## src/rtl/updown_counter_fsm_pkg.sv

```systemverilog
// Shared definitions for the up/down counter: direction-state encodings
// and the state-vector width.
package updown_counter_fsm_pkg;

  localparam int ST_W = 2;

  typedef enum logic [ST_W-1:0] {
    ST_IDLE = 2'b00,
    ST_UP   = 2'b01,
    ST_DN   = 2'b10
  } state_e;

  function automatic logic is_counting(input state_e st);
    return (st == ST_UP) || (st == ST_DN);
  endfunction

endpackage

```

## src/rtl/register_sr.sv

```systemverilog
// WIDTH-bit D register with synchronous active-high reset; holds the count.
module register_sr #(
  parameter int WIDTH = 8
) (
  input  logic             clk,
  input  logic             srst_i,
  input  logic [WIDTH-1:0] d_i,
  output logic [WIDTH-1:0] q_o
);

  always_ff @(posedge clk) begin
    if (srst_i) begin
      q_o <= '0;
    end else begin
      q_o <= d_i;
    end
  end

endmodule

```

## src/rtl/updown_counter_fsm.sv

```systemverilog
// Bidirectional counter steered by an IDLE/UP/DOWN state machine, with
// parallel load, stop, wrap-or-saturate ends and a registered terminal-count pulse.
module updown_counter_fsm
  import updown_counter_fsm_pkg::*;
#(
  parameter int WIDTH = 8,
  parameter bit WRAP  = 1'b1
) (
  input  logic             clk,
  input  logic             reset,
  input  logic             load,
  input  logic [WIDTH-1:0] d,
  input  logic             start_up,
  input  logic             start_dn,
  input  logic             stop,
  output logic [WIDTH-1:0] q,
  output logic             busy,
  output logic             dir_up,
  output logic             tc
);

  localparam logic [WIDTH-1:0] CNT_MAX = {WIDTH{1'b1}};
  localparam logic [WIDTH-1:0] CNT_ONE = WIDTH'(1);

  state_e           state_q, state_d;
  logic [WIDTH-1:0] count_d;
  logic             tc_d;
  logic             at_end;
  logic             illegal;

  always_comb begin
    count_d = q;
    state_d = state_q;
    tc_d    = 1'b0;
    at_end  = 1'b0;
    illegal = 1'b0;

    // Step from the current state; requests seen this cycle act on the state only.
    case (state_q)
      ST_IDLE: ;
      ST_UP: begin
        if (q == CNT_MAX) begin
          at_end  = 1'b1;
          count_d = WRAP ? '0 : q;
        end else begin
          count_d = q + CNT_ONE;
          tc_d    = (q == CNT_MAX - CNT_ONE);
        end
      end
      ST_DN: begin
        if (q == '0) begin
          at_end  = 1'b1;
          count_d = WRAP ? CNT_MAX : q;
        end else begin
          count_d = q - CNT_ONE;
          tc_d    = (q == CNT_ONE);
        end
      end
      default: illegal = 1'b1;
    endcase

    if (load) begin
      count_d = d;
      tc_d    = 1'b0;
    end else if (stop) begin
      count_d = q;
      tc_d    = 1'b0;
    end

    if (illegal || stop) begin
      state_d = ST_IDLE;
    end else if (start_up) begin
      state_d = ST_UP;
    end else if (start_dn) begin
      state_d = ST_DN;
    end else if (at_end && !WRAP && !load) begin
      state_d = ST_IDLE;
    end
  end

  // busy/dir_up decode the next state so they move on the same edge as the FSM.
  always_ff @(posedge clk) begin
    if (reset) begin
      state_q <= ST_IDLE;
      busy    <= 1'b0;
      dir_up  <= 1'b0;
      tc      <= 1'b0;
    end else begin
      state_q <= state_d;
      busy    <= is_counting(state_d);
      dir_up  <= (state_d == ST_UP);
      tc      <= tc_d;
    end
  end

  register_sr #(
    .WIDTH(WIDTH)
  ) u_count (
    .clk   (clk),
    .srst_i(reset),
    .d_i   (count_d),
    .q_o   (q)
  );

endmodule

```

## config.mk

```make
export PLATFORM = ihp-sg13g2
export DESIGN_NAME = updown_counter_fsm
export DESIGN_NICKNAME = d
export VERILOG_FILES = /design/src/rtl/updown_counter_fsm_pkg.sv /design/src/rtl/register_sr.sv /design/src/rtl/updown_counter_fsm.sv
export SDC_FILE = /design/constraint.sdc
export NUM_CORES = 1
export LEC_CHECK = 0
export ABC_AREA = 1
export BUFFER_PORTS_ARGS = -buffer_cell sg13g2_buf_4
export CORE_AREA = 18 18 81 84
export DETAILED_ROUTE_END_ITERATION = 10
export DIE_AREA = 0 0 99 102
export GPL_TIMING_DRIVEN = 0
export PLACE_DENSITY = 0.62
export SLEW_MARGIN = 20
export SYNTH_ARGS = -nofsm -noshare
export SYNTH_HDL_FRONTEND = slang
export SYNTH_SLANG_ARGS = --single-unit
```

## constraint.sdc

```tcl
create_clock -name clk -period 2.8 [get_ports clk]
set_clock_uncertainty 0.05 [all_clocks]
set_input_delay 0.42 -clock clk [delete_from_list [all_inputs] [get_ports clk]]
set_output_delay 0.42 -clock clk [all_outputs]
set_load 0.02 [all_outputs]
```

==> results of run 1 <==
## metal layers
layer | track usage (%) | vias to the layer above | routed length [um]
Metal1 | - | 447 | -
Metal2 | 12.4 | 359 | 1790
Metal3 | 7.06 | 12 | 1300
Metal4 | 0 | 0 | 60
Metal5 | 0 | - | 0
## synthesized netlist by cell type (all sizes together)
cell    count
nand2      16
nor2       19
and2        1
buf         2
nor2b       1
tiehi       1
dfrbpq     12
inv        17
nor4        1
nand4       2
a22oi       6
nand3       7
a221oi      1
o21ai       6
xnor2       2
nor3        4
a21oi      14
## path summary, 6_finish.rpt
kind	from	end	slack [ns]	cells past startpoint
max	state_q[1]$_SDFF_PP0_	u_count.q_o[6]$_SDFFE_PP0P_	1.59	9
min	start_up	state_q[1]$_SDFF_PP0_	0.33	2
max reg2reg	state_q[1]$_SDFF_PP0_	u_count.q_o[6]$_SDFFE_PP0P_	1.59	9
min reg2reg	u_count.q_o[7]$_SDFFE_PP0P_	tc$_SDFF_PP0_	0.34	2
## power by group
part	internal, uW	switching [uW]	total, uW
Sequential	239	7.38	247
Clock	21.5	33.1	54.7
Combinational	25.6	28.1	53.6
## flip-flops by register name (all words and copies together) (netlist names)
name and count:
u_count.q_o 8, busy 1, dir_up 1, state_q 1, tc 1
## final cells by class
class	count	area (sq um)	share of cell area, %
Multi-Input combinational cell	80	728	38.4
Sequential cell	12	588	31.0
Timing Repair Buffer	24	334	17.6
Inverter	17	102	5.36
Tie cell	12	87.1	4.59
Buffer	2	30.8	1.63
Clock buffer	3	27.2	1.44
## through the flow
stage | cells | total power, uW | hold WS, ns | cell area, sq um | util, %
after detailed placement | 147 | 305 | 0.319 | 1870 | 46.6
final | 150 | 355 | 0.334 | 1900 | 47.3
after CTS | 150 | 361 | 0.323 | 1900 | 47.3
after global routing | 150 | 373 | 0.309 | 1900 | 47.3
after floorplan | 123 | 279 | 0.323 | 1530 | -
after global placement | 145 | 303 | 0.314 | 1850 | 46.2
## worst max-delay path: stages, from the launching register on
cell and delay [ns]:
sg13g2_dfrbpq_1 0.26, sg13g2_inv_4 0.04, sg13g2_nor2_2 0.12, sg13g2_nor2_2 0.07, sg13g2_nor2_2 0.09, sg13g2_inv_2 0.04
sg13g2_nor2_2 0.15, sg13g2_and2_1 0.13, sg13g2_o21ai_1 0.06, sg13g2_a21oi_1 0.07
## cell families (layout without fill, tap and decap cells)
logic type      count (synthesis)  after routing
compound gates                 27             27
simple gates                   51             51
flops                          12             12
buf+inv                        19             46
other cells                     1             12
xor+xnor                        2              2
==> results.json, run 1 <==
{
  "status": "complete, no violations",
  "max_clock_freq_ghz": 0.829,
  "final_layout_size_suffix_gt1_share_pct": 24.7,
  "finalSetupTns_ns": 0,
  "cts_max_path_buffers": 2,
  "grt_setup_unrepaired": "false",
  "timing.critical_path.to_type": "flop",
  "synth_area_leaders": "sg13g2_dfrbpq_1 40%, sg13g2_nand2_1 8.0%, sg13g2_a21oi_1 7.5%",
  "placement.setup.worst_slack_ns": 1.50,
  "die-area_sq_um": 10100,
  "global_route_wire_length_before_repair_um": 5280,
  "cts-resized-gates": 0,
  "synth_top_cell_by_area": "sg13g2_dfrbpq_1",
  "hold_viol_final": 0,
  "drt-initial-drc-count": 65,
  "finish.net_count": 166,
  "drcViolationCount": 0,
  "crit_type": "reg -> reg",
  "synth_compound_gate_area_share_pct": 18.7,
  "syn_inst": 112,
  "clk_root_buffer_cell": "sg13g2_buf_2",
  "synthDominantCellAreaShare_pct": 40.4,
  "min_period_ns": 1.21,
  "design.portCount": 25,
  "worst_slack_ns": 1.59,
  "synth-simple-area-share_pct": 29.3,
  "fanout_violations": 0,
  "total_cts_buffers": 3,
  "antenna_found_initial": 0,
  "die_x_um": 99,
  "floorplan.die.height_um": 102,
  "ys_ff_latch": 12,
  "grt_remaining_overflow": 0,
  "ys_warn_count": 1,
  "worst_setup_hold_path_clk_slew_ns": 0.07,
  "core_region_area_sq_um": 4010,
  "postRouteWirelength_um": 3150,
  "dpl.hpwl_um": 2560,
  "mostFrequentLayoutCell": "sg13g2_buf_4",
  "start_util_pct": 36.3,
  "worst_setup_path_start_kind": "flop",
  "antenna_left": 0,
  "route.detailed.vias_per_inst": 5.45,
  "drt-wirelength-per-cell_um": 21.0,
  "h-tree-depth": 1,
  "layout_common_cells": "22 x sg13g2_buf_4, 16 x sg13g2_nand2_1, 14 x sg13g2_inv_1, 14 x sg13g2_nor2_1",
  "post-route-period-util_pct": 43.1,
  "power.ir.vdd_worst_v": 0.00409,
  "critical_path_arrival_ns": 1.20,
  "fillers": 251,
  "grt_pass1_vias": 839,
  "static-leakage-power_uw": 0.141,
  "place_congestion": 0.478,
  "yosys.area_share.xor_xnor_pct": 2.00,
  "rows": 17,
  "data_required_time_of_the_worst_path_ns": 2.79,
  "vias": 818,
  "flow.area_growth_from_synthesis_pct": 30.3,
  "synth.cell_area_sq_um": 1460,
  "grt_use_total_pct": 4.74,
  "cts_tree": "built",
  "worst_pin_slew_ns": 0.211,
  "dominant_combinational_cell_family_by_area_after_synthesis": "simple AND/OR/NAND/NOR gates",
  "yosys-mux-area-fraction_pct": 0,
  "power_density_nw_per_um2": 187,
  "slew-limit-headroom_pct": 91.6,
  "io_buffer_count": 22,
  "setup_viol": 0,
  "mean_syn_cell_area_sq_um": 13.0,
  "timing_max_transition_violations_final": 0,
  "cts_sinks": 12,
  "drv_cap": 0,
  "clk-insertion-delay-late_ns": 0.16,
  "diodes": 0,
  "drt_pre_antenna_iters": 4,
  "netlist-cell-type-count": 22,
  "hold_removal_path_class": "in -> reg",
  "grt_max_degree": 9,
  "nWellTaps": 0,
  "synth_seq_area_share_pct": 40.4,
  "post_cts_hold_buffer_count": 0,
  "worst-path-max-fanout": 7,
  "buffers_inserted_during_post_cts_setup_optimization": 0
}
Power figures use the tool's default switching activity.
==> inputs of run 2 (changes only) <==
- clock period: 2.8 -> 1.2 ns (I/O delays scaled with it)
==> run 2 against run 1 <==
Critical path type unchanged. Non-clock buffer count up 9. Critical endpoint is now u_count.q_o[7]$_SDFFE_PP0P_. Register-to-register slack lost 1.5 ns. Design area rose by 4.7%. Wire length increased by 3.0%. Highest routed layer unchanged. Total power rose by 140%.
==> results.json, run 2 (synthesized netlist as in run 1, its figures left out) <==
{
  "drt-initial-drc-count": 64,
  "vias": 860,
  "global_route_wire_length_before_repair_um": 5340,
  "static-leakage-power_uw": 0.138,
  "layout.cell_area.non_filler_sq_um": 1980,
  "drt_pre_antenna_iters": 4,
  "timing.critical_path.to_type": "flop",
  "core_region_area_sq_um": 4010,
  "footprint_of_the_multi_input_gates_sq_um": 731,
  "hold_removal_path_class": "in -> reg",
  "postRouteWirelength_um": 3240,
  "rows": 17,
  "layout_common_cells": "23 x sg13g2_buf_4, 16 x sg13g2_nand2_1, 13 x sg13g2_inv_1, 13 x sg13g2_nor2_1",
  "antenna_found_initial": 0,
  "slew-limit-headroom_pct": 91.8,
  "fanout_violations": 0,
  "post-route-period-util_pct": 92.3,
  "clk-insertion-delay-late_ns": 0.17,
  "h-tree-depth": 1,
  "diodes": 0,
  "grt_use_total_pct": 4.78,
  "worst_slack_ns": 0.0921,
  "wl_metal2_um": 1790,
  "wl_metal4_um": 164,
  "fillers": 240,
  "data_required_time_of_the_worst_path_ns": 1.19,
  "hold-worst-slack_ns": 0.0918,
  "dpl.hpwl_um": 2560,
  "timing_max_transition_violations_final": 0,
  "max_clock_freq_ghz": 0.903,
  "cts_tree": "built",
  "worst_setup_hold_path_clk_slew_ns": 0.07,
  "power_density_nw_per_um2": 422,
  "drcViolationCount": 0,
  "finalSetupTns_ns": 0,
  "start_util_pct": 36.3,
  "status": "complete, no violations",
  "die-area_sq_um": 10100,
  "design.portCount": 25,
  "floorplan.die.height_um": 102,
  "number_of_flip_flops_in_the_largest_register": 8,
  "power_uw": 838,
  "registers.top_by_ff_count": "u_count.q_o",
  "hold_viol_final": 0,
  "grt_max_degree": 9,
  "post_cts_hold_buffer_count": 0,
  "total_cts_buffers": 3,
  "mostFrequentLayoutCell": "sg13g2_buf_4",
  "placement.setup.worst_slack_ns": 0.0289,
  "cts_max_path_buffers": 2,
  "die_x_um": 99,
  "crit_type": "reg -> reg",
  "grt_pass1_vias": 852,
  "worst_setup_path_start_kind": "flop",
  "wl_metal3_um": 1290,
  "place_congestion": 0.478,
  "nWellTaps": 0,
  "grt_remaining_overflow": 0,
  "flow.area_growth_from_synthesis_pct": 36.4,
  "route.detailed.vias_per_inst": 5.41,
  "io_buffer_count": 22,
  "worst-path-max-fanout": 5,
  "power.ir.vdd_worst_v": 0.00956,
  "finish.net_count": 175,
  "critical_path_arrival_ns": 1.10,
  "final_layout_size_suffix_gt1_share_pct": 28.9,
  "place_area_sq_um": 1870,
  "setup_viol": 0,
  "r2r_slack_ns": 0.09,
  "clk_root_buffer_cell": "sg13g2_buf_2",
  "drv_cap": 0,
  "antenna_left": 0,
  "min_period_ns": 1.11,
  "worst_pin_slew_ns": 0.206,
  "drt-wirelength-per-cell_um": 20.4,
  "register_area_sq_um": 595,
  "cts_sinks": 12
}
[run 2: cell types whose count changed in the layout (fill, tap and decap cells not counted)]
cell	delta
sg13g2_buf_1	+6
sg13g2_dfrbpq_1	-4
sg13g2_dfrbpq_2	+4
sg13g2_buf_2	+2
sg13g2_buf_4	+1
sg13g2_inv_1	-1
sg13g2_inv_2	+1
sg13g2_nor2_1	-1
sg13g2_nor2_2	+1
[run 2: routing by layer]
| metal | vias to the layer above | share of wire [%] | global-route usage (%) |
|---|---|---|---|
| Metal1 | 465 | - | - |
| Metal2 | 368 | 55 | 12.5 |
| Metal3 | 27 | 40 | 7.17 |
| Metal4 | 0 | 5.1 | 0 |
| Metal5 | - | 0 | 0 |
[run 2: path summary, 6_finish.rpt]
kind                                             startpoint                           to  cells past startpoint
worst max register to register        state_q[1]$_SDFF_PP0_  u_count.q_o[7]$_SDFFE_PP0P_                      7
worst min register to register  u_count.q_o[1]$_SDFFE_PP0P_                tc$_SDFF_PP0_                      2
worst max-delay path                  state_q[1]$_SDFF_PP0_  u_count.q_o[7]$_SDFFE_PP0P_                      7
worst min-delay path                               start_up        state_q[1]$_SDFF_PP0_                      2
[run 2: worst max-delay path, cell delays in order, from the launching register on]
cell and delay, ns:
sg13g2_dfrbpq_2 0.22, sg13g2_inv_4 0.03, sg13g2_nor2_2 0.11, sg13g2_nor2b_2 0.19, sg13g2_nand3_1 0.15, sg13g2_nand3_1 0.07, sg13g2_nand3_1 0.08, sg13g2_a21oi_1 0.07
[run 2: report_power, final]
part,switching [uW],internal [uW],total (uW)
logic,67.3,63.8,131
clock network,78.6,50.1,129
registers,17.3,561,578
total,163,675,838
[run 2: through the flow]
| step | std cells | util, % |
|---|---|---|
| 3_5_place_dp | 147 | 46.6 |
| 2_1_floorplan | 123 | - |
| 6_report | 159 | 49.5 |
| 4_1_cts | 153 | 47.9 |
| 5_1_grt | 159 | 49.5 |
| 3_3_place_gp | 145 | 46.2 |
[run 2: repair_timing]
item,in CTS,in global routing
gates cloned,0,0
setup buffers,3,6
endpoints found under the setup margin,1,9
resized for setup,0,7
pin swaps,0,3
[run 2: layout make-up]
type	count	area share [%]
repair buffers	33	20.7
multi-input cells	80	36.8
inverters	17	5.21
clock buffers	3	1.37
plain buffers	2	1.55
flip-flops and latches	12	30.0
tie cells	12	4.39
==> inputs of run 3 (changes only) <==
- PLACE_DENSITY: 0.62 -> default
==> run 3 against run 2 <==
Wire length decreased by 0.89%. Clock power increased by 5%. Setup slack got worse by 0.019 ns. Combinational power about the same. Die area unchanged. Core utilization increased by 0.18 points. Register-to-register slack got worse by 0.02 ns. Total power increased by 0.88%. Sequential share of layout area about the same. Sequential power about the same. Fmax decreased by 1.6%. Critical path type unchanged. Highest routed layer unchanged.
==> results.json, run 3 (synthesized netlist as in run 1, its figures left out) <==
{
  "status": "complete, no violations",
  "drt_pre_antenna_iters": 4,
  "hold_viol_final": 0,
  "mostFrequentLayoutCell": "sg13g2_buf_4",
  "utilization_pct": 49.7,
  "path_buf_inv": 1,
  "floorplan.die.height_um": 102,
  "io_buffer_count": 22,
  "timing.critical_path.to_type": "flop",
  "dpl.hpwl_um": 2560,
  "global_route_wire_length_before_repair_um": 5180,
  "registers.top_by_ff_count": "u_count.q_o",
  "data_required_time_of_the_worst_path_ns": 1.19,
  "finish.net_count": 176,
  "place.detailed.instances": 147,
  "final_layout_size_suffix_gt1_share_pct": 28.7,
  "diodes": 0,
  "cp_common_cell": "sg13g2_nand3_1",
  "cts_sinks": 12,
  "power.ir.vdd_worst_v": 0.00306,
  "post-route-period-util_pct": 93.9,
  "hold-worst-slack_ns": 0.0827,
  "flow.area_growth_from_synthesis_pct": 36.9,
  "worst_setup_hold_path_clk_slew_ns": 0.07,
  "r2r_slack_ns": 0.07,
  "footprint_of_the_multi_input_gates_sq_um": 738,
  "crit_path_max_incr_delay_ns": 0.22,
  "design.portCount": 25,
  "total_cts_buffers": 3,
  "register_area_sq_um": 597,
  "die_x_um": 99,
  "antenna_left": 0,
  "route.detailed.vias_per_inst": 5.34,
  "setup_viol": 0,
  "path_cells": "inv_4 -> nor2_2 -> nor2b_2 -> nand3_1 -> nand3_1 -> nand3_1 -> a21oi_1",
  "static-leakage-power_uw": 0.136,
  "final_cell_count_no_fill": 160,
  "antenna_found_initial": 0,
  "slew-limit-headroom_pct": 92.3,
  "clk_root_buffer_cell": "sg13g2_buf_2",
  "place_congestion": 0.497,
  "grt_pass1_vias": 871,
  "crit_type": "reg -> reg",
  "postRouteWirelength_um": 3220,
  "cts_tree": "built",
  "startpoint": "state_q[1]$_SDFF_PP0_",
  "min_period_ns": 1.13,
  "fillers": 253,
  "power_density_nw_per_um2": 424,
  "worst_pin_slew_ns": 0.192,
  "critical_path.reg2reg.endpoint": "u_count.q_o[7]$_SDFFE_PP0P_",
  "clk-insertion-delay-late_ns": 0.17,
  "fanout_violations": 0,
  "critical_path_arrival_ns": 1.12,
  "timing_max_transition_violations_final": 0,
  "drv_cap": 0,
  "die-area_sq_um": 10100,
  "drcViolationCount": 0,
  "grt_remaining_overflow": 0,
  "regToRegStartpoint": "state_q[1]$_SDFF_PP0_",
  "worst-path-max-fanout": 5,
  "grt_use_total_pct": 4.78,
  "number_of_flip_flops_in_the_largest_register": 8,
  "grt_max_degree": 9,
  "worst_setup_path_start_kind": "flop",
  "start_util_pct": 36.3,
  "nWellTaps": 0,
  "critical_path.endpoint": "u_count.q_o[7]$_SDFFE_PP0P_",
  "cp_top_family": "simple AND/OR/NAND/NOR gates",
  "h-tree-depth": 1,
  "drt-wirelength-per-cell_um": 20.1,
  "vias": 855,
  "hold_removal_path_class": "in -> reg",
  "core_region_area_sq_um": 4010,
  "rows": 17,
  "cts_max_path_buffers": 2,
  "max_clock_freq_ghz": 0.888,
  "layout_common_cells": "22 x sg13g2_buf_4, 16 x sg13g2_nand2_1, 14 x sg13g2_inv_1, 13 x sg13g2_nor2_1",
  "drt-initial-drc-count": 93,
  "timing.reg2reg.worst_path_depth": 7,
  "post_cts_hold_buffer_count": 0,
  "standard_cell_with_the_maximum_stage_delay_on_the_critical_path": "sg13g2_dfrbpq_2",
  "worstSetupPathDepth": 7
}
run 3: cell types whose count changed in the layout (fill, tap and decap cells not counted), sizes merged:
cell	change
buf	+1
run 3: how the worst min path moves through the flow:
stage | cells past startpoint | end | start
3_5_place_dp | 2 | state_q[1]$_SDFF_PP0_ | start_up
6_report | 2 | state_q[1]$_SDFF_PP0_ | start_up
4_1_cts | 2 | state_q[1]$_SDFF_PP0_ | start_up
5_1_grt | 2 | state_q[1]$_SDFF_PP0_ | start_up
2_1_floorplan | 1 | state_q[1]$_SDFF_PP0_ | start_up
3_3_place_gp | 2 | state_q[1]$_SDFF_PP0_ | start_up
run 3: per-layer routing:
| layer | wire, um | global-route usage (%) |
|---|---|---|
| Metal5 | 0 | 0 |
| Metal4 | 207 | 0.235 |
| Metal3 | 1210 | 6.58 |
| Metal2 | 1800 | 13.0 |
run 3: layout make-up:
type / count / area share (%)
Clock buffer: 3 / 1.37
Buffer: 2 / 1.55
Multi-Input combinational cell: 80 / 37.1
Sequential cell: 12 / 30.0
Tie cell: 12 / 4.37
Inverter: 17 / 5.10
Timing Repair Buffer: 34 / 20.6
run 3: metrics by stage:
step	power, uW	setup slack, ns	instance area (sq um)	TNS (ns)
2_1_floorplan	650	0.140	1530	0
3_3_place_gp	706	0.0324	1850	0
3_5_place_dp	711	0.0314	1870	0
4_1_cts	847	0.0144	1910	0
5_1_grt	891	-0.0171	1990	-0.0171
6_report	846	0.0736	1990	0
run 3: timing repair:
| action | 4_1_cts | 5_1_grt |
|---|---|---|
| endpoints found under the setup margin | 1 | 9 |
| setup buffers | 1 | 9 |
| pin swaps | 0 | 3 |
| resized for setup | 0 | 7 |
run 3: report_power, final:
group	switching (uW)	internal, uW	total [uW]
logic	66.8	63.9	131
registers	17.9	561	579
clock network	85.7	50.3	136
total	170	675	846
run 3: worst reg2reg max path, delay by kind of cell (launching register included):
| kind | cells | stage delay, ns |
|---|---|---|
| DFF | 1 | 0.22 |
| buffers and inverters | 1 | 0.03 |
| and+or+nand+nor | 5 | 0.59 |
| AOI/OAI and AO/OA | 1 | 0.09 |
